<file path="src/rtl/soft_reset_pkg.sv">
// Shared types and elaboration helpers for the multi-channel soft reset controller.
package soft_reset_pkg;

  typedef enum logic [1:0] {
    ST_IDLE  = 2'd0,
    ST_BLOCK = 2'd1,
    ST_RESET = 2'd2,
    ST_DONE  = 2'd3
  } state_e;

  function automatic int unsigned clog2(input int unsigned v);
    int unsigned r;
    r = 0;
    while ((64'd1 << r) < 64'(v)) r = r + 1;
    return r;
  endfunction

  // Counter must hold values up to max(RST_CYC, TMO_CYC)-1 without wrapping.
  function automatic int unsigned cnt_width(input int unsigned rst_cyc, input int unsigned tmo_cyc);
    int unsigned m;
    m = (rst_cyc > tmo_cyc) ? rst_cyc : tmo_cyc;
    return clog2(m + 1);
  endfunction

  function automatic bit params_ok(input int unsigned nch, input int unsigned rst_cyc,
                                   input int unsigned tmo_cyc);
    return (nch >= 1) && (rst_cyc >= 1) && (tmo_cyc >= 1);
  endfunction

endpackage

</file>
<file path="src/rtl/soft_reset_chan.sv">
// One soft reset channel: quiesce, wait for idle or timeout, pulse reset, strobe done.
module soft_reset_chan
  import soft_reset_pkg::*;
#(
  parameter int unsigned RST_CYC = 4,
  parameter int unsigned TMO_CYC = 64
) (
  input  logic clk,
  input  logic rst,
  input  logic req,
  input  logic idle,
  output logic block,
  output logic reset,
  output logic done,
  output logic tmo
);

  localparam int unsigned CW = cnt_width(RST_CYC, TMO_CYC);
  localparam logic [CW-1:0] RST_LAST = CW'(RST_CYC - 1);
  localparam logic [CW-1:0] TMO_LAST = CW'(TMO_CYC - 1);

  state_e        r_state;
  state_e        w_state_nxt;
  logic [CW-1:0] r_cnt;
  logic [CW-1:0] w_cnt_nxt;
  logic          r_tmo;
  logic          w_tmo_nxt;
  logic          r_block;
  logic          r_reset;
  logic          r_done;

  // Outputs are decoded from the next state so they flop alongside the state.
  always_ff @(posedge clk) begin
    if (!rst) begin
      r_state <= ST_IDLE;
      r_cnt   <= '0;
      r_tmo   <= 1'b0;
      r_block <= 1'b0;
      r_reset <= 1'b0;
      r_done  <= 1'b0;
    end else begin
      r_state <= w_state_nxt;
      r_cnt   <= w_cnt_nxt;
      r_tmo   <= w_tmo_nxt;
      r_block <= (w_state_nxt != ST_IDLE);
      r_reset <= (w_state_nxt == ST_RESET);
      r_done  <= (w_state_nxt == ST_DONE);
    end
  end

  always_comb begin
    w_state_nxt = r_state;
    w_cnt_nxt   = r_cnt;
    w_tmo_nxt   = r_tmo;
    case (r_state)
      ST_IDLE: begin
        if (req) begin
          w_state_nxt = ST_BLOCK;
          w_cnt_nxt   = '0;
          w_tmo_nxt   = 1'b0;
        end
      end
      ST_BLOCK: begin
        if (idle) begin
          w_state_nxt = ST_RESET;
          w_cnt_nxt   = '0;
        end else if (r_cnt == TMO_LAST) begin
          w_state_nxt = ST_RESET;
          w_cnt_nxt   = '0;
          w_tmo_nxt   = 1'b1;
        end else begin
          w_cnt_nxt = r_cnt + CW'(1);
        end
      end
      ST_RESET: begin
        if (r_cnt == RST_LAST) begin
          w_state_nxt = ST_DONE;
          w_cnt_nxt   = '0;
        end else begin
          w_cnt_nxt = r_cnt + CW'(1);
        end
      end
      ST_DONE: begin
        w_state_nxt = ST_IDLE;
      end
      default: begin
        w_state_nxt = ST_IDLE;
        w_cnt_nxt   = '0;
      end
    endcase
  end

  assign block = r_block;
  assign reset = r_reset;
  assign done  = r_done;
  assign tmo   = r_tmo;

endmodule

</file>
<file path="src/rtl/soft_reset_ctrl.sv">
// Multi-channel soft reset controller: one independent sequencer per sub-block.
module soft_reset_ctrl
  import soft_reset_pkg::*;
#(
  parameter int unsigned NCH     = 2,
  parameter int unsigned RST_CYC = 4,
  parameter int unsigned TMO_CYC = 64
) (
  input  logic           clk,
  input  logic           rst,
  input  logic [NCH-1:0] sr_req,
  input  logic           sr_all,
  input  logic [NCH-1:0] idle,
  output logic [NCH-1:0] block,
  output logic [NCH-1:0] reset,
  output logic [NCH-1:0] done,
  output logic [NCH-1:0] tmo,
  output logic           busy
);

  logic [NCH-1:0] w_req;

  if (!params_ok(NCH, RST_CYC, TMO_CYC)) begin : g_param_err
    $error("soft_reset_ctrl: NCH, RST_CYC and TMO_CYC must all be >= 1");
  end

  assign w_req = sr_req | {NCH{sr_all}};

  for (genvar i = 0; i < NCH; i++) begin : g_chan
    soft_reset_chan #(
      .RST_CYC(RST_CYC),
      .TMO_CYC(TMO_CYC)
    ) u_chan (
      .clk  (clk),
      .rst  (rst),
      .req  (w_req[i]),
      .idle (idle[i]),
      .block(block[i]),
      .reset(reset[i]),
      .done (done[i]),
      .tmo  (tmo[i])
    );
  end

  // A channel is outside IDLE exactly when its block output is high.
  assign busy = |block;

endmodule

</file>
<file path="config.mk">
export PLATFORM = ihp-sg13g2
export DESIGN_NAME = soft_reset_ctrl
export DESIGN_NICKNAME = d
export VERILOG_FILES = /design/src/rtl/soft_reset_pkg.sv /design/src/rtl/soft_reset_chan.sv /design/src/rtl/soft_reset_ctrl.sv
export SDC_FILE = /design/constraint.sdc
export NUM_CORES = 1
export LEC_CHECK = 0
export BUFFER_PORTS_ARGS = -buffer_cell sg13g2_buf_4
export CAP_MARGIN = 10
export CORE_MARGIN = 35
export CORE_UTILIZATION = 25
export CTS_BUF_LIST = sg13g2_buf_8 sg13g2_buf_16
export DETAILED_ROUTE_END_ITERATION = 8
export PLACE_DENSITY = 0.41
export REMOVE_ABC_BUFFERS = 1
export SLEW_MARGIN = 25
export SYNTH_ARGS = -nofsm -noshare
export SYNTH_HDL_FRONTEND = slang
export SYNTH_SLANG_ARGS = --single-unit
</file>
<file path="constraint.sdc">
create_clock -name clk -period 1.36 [get_ports clk]
set_input_delay 0 -clock clk [delete_from_list [all_inputs] [get_ports clk]]
set_output_delay 0 -clock clk [all_outputs]
set_load 0.05 [all_outputs]
</file>
==> results by stage, run 1 <==
Outcome:
- The run finished with clean final reports.

Routing:
- After detailed routing, the Metal3 layer carries 2350 um of wire.
- For this run, design rule violations remaining after detail routing come to 0.
- In the detailed route, the total length drawn on Metal4 is 28 um.
- The number of violations reported at the end of detailed-routing iteration 0 is 32.
- The number of search-and-repair iterations in the first detailed-routing pass is 4.
- The via count of the routed design is 1239.
- The detailed-routing wirelength on Metal2 is 2560 um.
- The detailed-route vias per instance is 5.84.
- In this run the remaining antenna-violating nets after routing total 0.
- Wires add up to 4940 um.
- The post-detailed-route wirelength per cell is 23.3 um.

Worst setup path:
- In this run the worst path has a maximum fanout of 8.
- The capture point of the worst reg-to-reg path is g_chan[1].u_chan.reset.
- The worst reg-to-reg path cell count is 4.
- The critical setup path kind is flip-flop to flip-flop.
- The minimum setup slack among reg-to-reg paths is 0.23 ns.
- The category of the worst setup path capture point is a flip-flop.
- The worst register-to-register path begins at g_chan[1].u_chan.r_cnt[0].
- Data on the critical path is required at its endpoint by 1.39 ns.
- The kind of launch point of the worst setup path is a flip-flop.
- The arrival time at the worst endpoint is 1.16 ns.

Clocking:
- Buffers inserted to repair hold after CTS numbered 0.
- The buffer depth of the longest clock path is 2.
- Clock latency on the worst-skew pair, taken at its later pin, is 0.14 ns.
- The number of instances resized during post-cts repair is 0.
- The total setup buffers inserted after CTS is 0.
- The clock transition time at the flip-flop clock pins of the worst setup and hold paths is 0.03 ns.
- The CTS root buffer is sg13g2_buf_8.
- The number of H-tree levels is 2.
- The clock net in this run drives a total of 26 sinks.
- The TritonCTS clock tree is done.
- The number of clock buffers inserted by TritonCTS is 5.

STA:
- The post-route worst setup slack is 0.230 ns.
- The final-report max-slew violation count is 0.
- The total negative setup slack is 0 ns.
- The number of failing hold endpoints at the final stage is 0.
- Setup repair after global routing left no endpoint under its margin.
- The fraction of the cycle the final worst path needs is 0.831.
- For this run, the top clock speed supported by timing is 885 MHz.
- The worst pin sits at a relative slew slack of 0.846.
- The final count of negative-setup-slack endpoints is 0.
- The clock period minus worst slack is 1.13 ns.
- The transition time at the pin with the least slew margin is 0.386 ns.
- Between clock sinks in the finished design, the worst skew comes to 0.00305 ns.
- The number of max-fanout violations in the final report is 0.

Logic synthesis:
- The mux contribution to synthesized area is 0.00694.
- The post-synthesis cell count is 171.
- The library cell occupying the most area in the post-synthesis netlist is sg13g2_dfrbpq_1.
- The complex-gate fraction of the synthesized area is 0.112.
- After synthesis, the largest family of logic cells by area is simple AND/OR/NAND/NOR gates.
- The proportion of synthesized chip area in sequential cells is 0.488.
- Of the total synthesized cell area, the portion taken by AND, OR, NAND and NOR gates is 0.324.
- After synthesis the netlist holds a flip-flop and latch count of 26.
- The post-synthesis average cell area is 15.3 um2.
- The area of the mapped netlist is 2610 um2.
- Sorting the synthesized cells by area gives the leading types as sg13g2_dfrbpq_1, sg13g2_nor3_1, sg13g2_a21oi_1.
- Of the post-synthesis cell area, the dominant cell type holds 0.488.
- Of the total synthesized cell area, the portion taken by XOR and XNOR cells is 0.0167.
- Synthesis instantiated 27 different standard cells from the library.
- The yosys synthesis warning count is 1.

Layout:
- The total inserted antenna cells is 0.
- The ratio of cells with drive above 1 in the final layout is 0.108.
- After the last flow step, the layout net total stands at 219.
- In the layout the commonest cells are sg13g2_dfrbpq_1, sg13g2_tiehi, sg13g2_nor3_1, sg13g2_nor2_1, sg13g2_buf_4.
- The relative area change from synthesis to final layout is 18.5%.

Worst hold path:
- For hold timing, the worst endpoint is g_chan[1].u_chan.r_cnt[6].
- The start point of the worst min-delay path is rst.
- The worst hold path was traced through 3 stages.
- The path class of the tightest hold or removal check is input pin to flip-flop.

Placement:
- During placement, the flow inserted port buffers numbering 15.
- The routability congestion estimate is 0.478.
- The worst slack at placement is 0.254 ns.
- The detailed placer's ending HPWL is 3820 um.

Floorplanning:
- For this floorplan the total number of well-tap instances is 0.
- The total area inside the core boundary comes to 10000 um2.
- For this configuration, the core starts out at a cell density of 0.261.
- The number of placement rows is 26.
- Pin placement for this block handled 16 I/O pins.
- The die covers 29700 um2.
- The die extent in y is 172 um.
- The chip width is 172 um.

GRT:
- The via count of the first global-routing pass is 1328.
- The total overflow left after global routing is 0.
- The initial antenna violation count was 0.
- The largest net degree at the start of global routing is 9.
- The first-pass GRT wire length is 7910 um.
- In the global route stage, overall resource usage came out at 0.0235.

Power:
- For this design the ratio of total power to cell area is 548 nW/um2.
- The analysis attributes to cell leakage a power of 0.437 uW.
- The maximum resistive drop on vdd is 2.35 mV.

Job:
- The number of maximum-capacitance constraint violations is 0.
power breakdown:
group / switching [uW] / internal (uW)
clock: 194 / 276
combinational: 88.8 / 57.1
sequential: 17.6 / 1060
total: 301 / 1400
metrics by stage:
| stage | hold WS [ns] | cells | instance area [um2] | util | power [uW] |
|---|---|---|---|---|---|
| after floorplan | 0.0871 | 185 | 2710 | - | 1180 |
| after global placement | 0.198 | 205 | 2970 | 0.297 | 1240 |
| after detailed placement | 0.202 | 205 | 2970 | 0.297 | 1240 |
| after CTS | 0.0404 | 212 | 3100 | 0.310 | 1720 |
| after global routing | 0.0521 | 212 | 3100 | 0.310 | 1760 |
| final | 0.0433 | 212 | 3100 | 0.310 | 1700 |
worst max path at each step:
stage,from,to,cells past startpoint
6_report,g_chan[1].u_chan.r_cnt[0],g_chan[1].u_chan.reset,4
5_1_grt,g_chan[1].u_chan.r_state[0],g_chan[1].u_chan.r_cnt[3],5
4_1_cts,g_chan[1].u_chan.r_state[0],g_chan[1].u_chan.r_cnt[3],5
3_5_place_dp,g_chan[1].u_chan.r_state[0],g_chan[1].u_chan.r_cnt[3],5
3_3_place_gp,g_chan[1].u_chan.r_cnt[0],g_chan[1].u_chan.reset,4
2_1_floorplan,g_chan[1].u_chan.r_state[1],g_chan[1].u_chan.r_cnt[4],4
flip-flops by register name, indices dropped and copies added (netlist names):
register and count:
g_chan.u_chan.block 2, g_chan.u_chan.done 2, g_chan.u_chan.r_cnt 14, g_chan.u_chan.r_state 4, g_chan.u_chan.reset 2, g_chan.u_chan.tmo 2
synth_stat cells:
| library cell | number |
|---|---|
| sg13g2_dfrbpq_1 | 26 |
| sg13g2_nor3_1 | 19 |
| sg13g2_nor2_1 | 15 |
| sg13g2_a21oi_1 | 14 |
| sg13g2_nand2_1 | 13 |
| sg13g2_buf_1 | 11 |
| sg13g2_inv_1 | 9 |
| sg13g2_o21ai_1 | 9 |
| sg13g2_and2_1 | 6 |
| sg13g2_nand4_1 | 5 |
| sg13g2_nor2b_1 | 5 |
| sg13g2_or2_1 | 5 |
| sg13g2_nand3_1 | 4 |
| sg13g2_nor4_1 | 4 |
| sg13g2_a21o_1 | 3 |
| sg13g2_a22oi_1 | 3 |
| sg13g2_nand2b_1 | 3 |
| sg13g2_or3_1 | 3 |
| sg13g2_xnor2_1 | 3 |
| sg13g2_nand3b_1 | 2 |
| sg13g2_nor4_2 | 2 |
| sg13g2_or4_1 | 2 |
| sg13g2_a221oi_1 | 1 |
| sg13g2_and4_1 | 1 |
| sg13g2_mux2_1 | 1 |
| sg13g2_nand2b_2 | 1 |
| sg13g2_tiehi | 1 |
critical path: stages, from the launching register on:
cell and delay (ns):
sg13g2_dfrbpq_1 0.27, sg13g2_nand4_1 0.24, sg13g2_or3_1 0.21, sg13g2_a221oi_1 0.17
sg13g2_and2_1 0.12
kinds of logic (layout without fill, tap and decap cells):
kind of cell              Yosys count  count (layout)
AOI/OAI and AO/OA                  30              30
xor gates and xnor gates            3               3
buffers and inverters              20              36
DFF                                26              26
muxes                               1               1
other                               1              26
and+or+nand+nor                    90              90
layout make-up:
class / count / area [um2]
Fill cell: 689 / 6900
Sequential cell: 26 / 1270
Multi-Input combinational cell: 124 / 1200
Timing Repair Buffer: 20 / 254
Tie cell: 26 / 189
Clock buffer: 5 / 118
Inverter: 9 / 49.0
Clock inverter: 2 / 10.9
layer usage:
metal,vias up,part of all wire,track usage
Metal1,666,-,-
Metal5,-,0,0
Metal4,0,0.0057,0
Metal3,8,0.48,0.0406
Metal2,565,0.52,0.0546
(Power assumes the default switching activity.)
==> run 2, diff against run 1 <==
Clock period 1.36 ns to 1.08 ns, I/O delays scaled along.
==> run 2 against run 1 <==
Sequential cell count unchanged; largest power group unchanged; clock power grew 25%; first-iteration DRC count fell by 38%; sequential power up 26%; largest cell class unchanged.
==> results by stage, run 2 (synthesis results as in run 1) <==
Job:
- The number of maximum-capacitance constraint violations is 0.

Worst setup path:
- The data required time at the worst endpoint is 1.10 ns.
- The capture point of the worst reg-to-reg path is g_chan[1].u_chan.r_cnt[5].
- The critical setup path kind is flip-flop to flip-flop.
- The maximum cell stage delay along the critical path is 0.27 ns.
- In this run the critical register-to-register path is launched from g_chan[1].u_chan.r_state[1].
- The kind of cell with the highest combined delay on the critical path is simple AND/OR/NAND/NOR gates.
- The number of logic stages on the critical path including buffering is 5.
- The kind of launch point of the worst setup path is a flip-flop.
- The signal on the critical path passes through buf_2 > or4_1 > nand2_2 > a22oi_1 > a21oi_1.
- Among all stages on the critical path, the largest delay is contributed by sg13g2_or4_1.
- The worst path buffer plus inverter count is 1.
- The category of the worst setup path capture point is a flip-flop.
- The arrival time at the worst endpoint is 1.01 ns.
- The origin of the worst setup path is g_chan[1].u_chan.r_state[1].
- The worst register-to-register path has a depth of 5.
- Setup slack on the worst reg-to-reg path comes out at 0.09 ns.
- The critical path ends at g_chan[1].u_chan.r_cnt[5].
- The worst-path maximum fanout is 6.

STA:
- Setup repair after global routing left no endpoint under its margin.
- Based on the critical path, the design can be clocked at up to 1010 MHz.
- The final-report max-slew violation count came to 0.
- The number of max-fanout violations in the final report is 0.
- The fraction of the cycle the final worst path needs is 0.919.
- The transition time at the pin with the least slew margin is 0.267 ns.
- Setup total negative slack on the finished layout was measured at 0 ns.
- The final worst clock skew is 0.00196 ns.
- The number of failing hold endpoints at the final stage is 0.
- The final count of negative-setup-slack endpoints is 0.
- The headroom to the max-slew limit is 0.893.
- Counting I/O delays and the setup requirement, the final critical path takes 0.992 ns.

Layout:
- The register with the most flip-flops in the layout has 14 of them.
- The number of antenna diodes in the final layout is 0.
- The relative area change from synthesis to final layout is 21.2%.
- The largest registers in the layout are g_chan.u_chan.r_cnt x14, g_chan.u_chan.r_state x4.
- g_chan.u_chan.r_cnt holds more flip-flops than any other register.
- Fill cells in the final layout number 675.
- The top cell types in the final layout, fill and taps aside, are sg13g2_dfrbpq_1, sg13g2_tiehi, sg13g2_nor3_1, sg13g2_nor2_1, sg13g2_buf_4.
- The final cell count without fillers is 220.
- The ratio of cells with drive above 1 in the final layout is 0.127.
- The final layout contains 227 nets.

Routing:
- The total length of routed wires is 4820 um.
- The remaining number of nets flagged by the antenna check after routing is 0.
- The via count of the routed design is 1271.
- The first routing iteration left 20 violations.
- After detailed routing, the average wire length per cell comes to 21.9 um.
- In the routed layout, each cell is associated on average with a via count of 5.78.
- The DRC violation count after routing is 0.
- The number of search-and-repair iterations in the first detailed-routing pass is 4.

Floorplanning:
- The area of the core region is 10000 um2.
- The flow inserted 0 tap cells.
- The total die area is 29700 um2.
- In this run the vertical extent of the chip is 172 um.
- The initialized floorplan defines 26 standard-cell rows.
- The number of top-level design ports is 16.
- From left edge to right edge, the die measures 172 um.
- The starting density of the core is 0.261.

Placement:
- Summed over all nets, the half-perimeter wirelength after detailed placement is 3840 um.
- The cell count after placement is 213.
- At the end of routability-driven placement, the weighted congestion stood at 0.477.
- The count of input and output buffers is 15.

Clocking:
- The number of buffers added to fix hold violations after cts is 0.
- Clock latency on the worst-skew pair, taken at its later pin, is 0.14 ns.
- For this design, the sink count on the clock tree is 26.
- The tree is rooted in a sg13g2_buf_8.
- Post-CTS timing repair inserted 0 buffers for setup.
- The buffer depth of the longest clock path is 2.
- The clock transition time at the flip-flop clock pins of the worst setup and hold paths is 0.03 ns.
- The number of clock buffers added by TritonCTS is 5.
- The H-tree generated during clock tree synthesis spans 2 levels.
- The TritonCTS clock tree is done.

Worst hold path:
- The type of the worst min-delay path is input pin to flip-flop.
- The worst hold path passes through 3 cells.

GRT:
- The via count of the first global-routing pass is 1347.
- The global routing usage summed across all routing layers is 0.0234.
- For this run the aggregate overflow at the end of global routing stands at 0.
- The first global-routing pass estimated 7800 um of wire.
- The initial antenna violation count is 0.
- The largest net degree at the start of global routing is 9.

Power:
- The total power consumption of the routed design is 2140 uW.
- Dividing total power by cell area gives a power density of 676 nW/um2.
- For this design the static power due to leakage is 0.436 uW.
- The worst-case IR drop observed on VDD is 4.89 mV.

Outcome:
- The flow ran to the end, and the final reports show no timing, DRC or antenna violations.
## run 2: cell count changes in the layout (fill, tap and decap cells not counted)
cell	change
sg13g2_nor2b_1	-1
sg13g2_nor2b_2	+1
sg13g2_nand2_1	-1
sg13g2_buf_2	+3
sg13g2_buf_1	+5
sg13g2_nand2_2	+1
## run 2: layer usage
layer	track usage	vias to the layer above	routed length, um
Metal4	0	0	39
Metal5	0	-	0
Metal3	0.0406	8	2320
Metal1	-	686	-
Metal2	0.0542	577	2460
## run 2: timing repair
action | CTS | global route
endpoints found under the setup margin | 0 | 4
endpoints found under the hold margin | 0 | 0
resized for setup | 0 | 3
## run 2: cell type report
class | count | area (um2) | share of cell area
inverter | 9 | 49.0 | 0.0155
sequential | 26 | 1270 | 0.402
clock buffer | 5 | 118 | 0.0372
clock inverter | 2 | 10.9 | 0.00344
tie | 26 | 189 | 0.0596
timing repair buffer | 28 | 318 | 0.100
multi-input combinational | 124 | 1210 | 0.382
## run 2: worst min path at each step
| stage | start | to | slack, ns |
|---|---|---|---|
| 2_1_floorplan | rst | g_chan[1].u_chan.r_cnt[6] | 0.09 |
| 3_3_place_gp | rst | g_chan[1].u_chan.r_cnt[6] | 0.19 |
| 3_5_place_dp | rst | g_chan[1].u_chan.r_cnt[6] | 0.20 |
| 4_1_cts | rst | g_chan[1].u_chan.r_cnt[6] | 0.04 |
| 5_1_grt | rst | g_chan[1].u_chan.r_cnt[6] | 0.04 |
| 6_report | rst | g_chan[1].u_chan.r_cnt[6] | 0.04 |
## run 2: worst min-delay path, delay by kind of cell
kind | cells | cell delay [ns]
AOI/OAI and AO/OA | 2 | 0.08
buffers and inverters | 1 | 0.08
## run 2: per-stage QoR
step | setup slack (ns) | hold slack [ns] | util | cell area (um2)
floorplan | 0.122 | 0.0871 | - | 2710
global placement | 0.0959 | 0.194 | 0.303 | 3030
detailed placement | 0.0569 | 0.195 | 0.303 | 3030
CTS | 0.0447 | 0.0364 | 0.316 | 3160
global route | 0.0218 | 0.0404 | 0.317 | 3170
finish | 0.0876 | 0.0438 | 0.317 | 3170
## run 2: where the power goes
part	switching (uW)	total, uW	internal [uW]
Sequential	19.8	1360	1340
Clock	243	591	348
Combinational	114	192	77.7
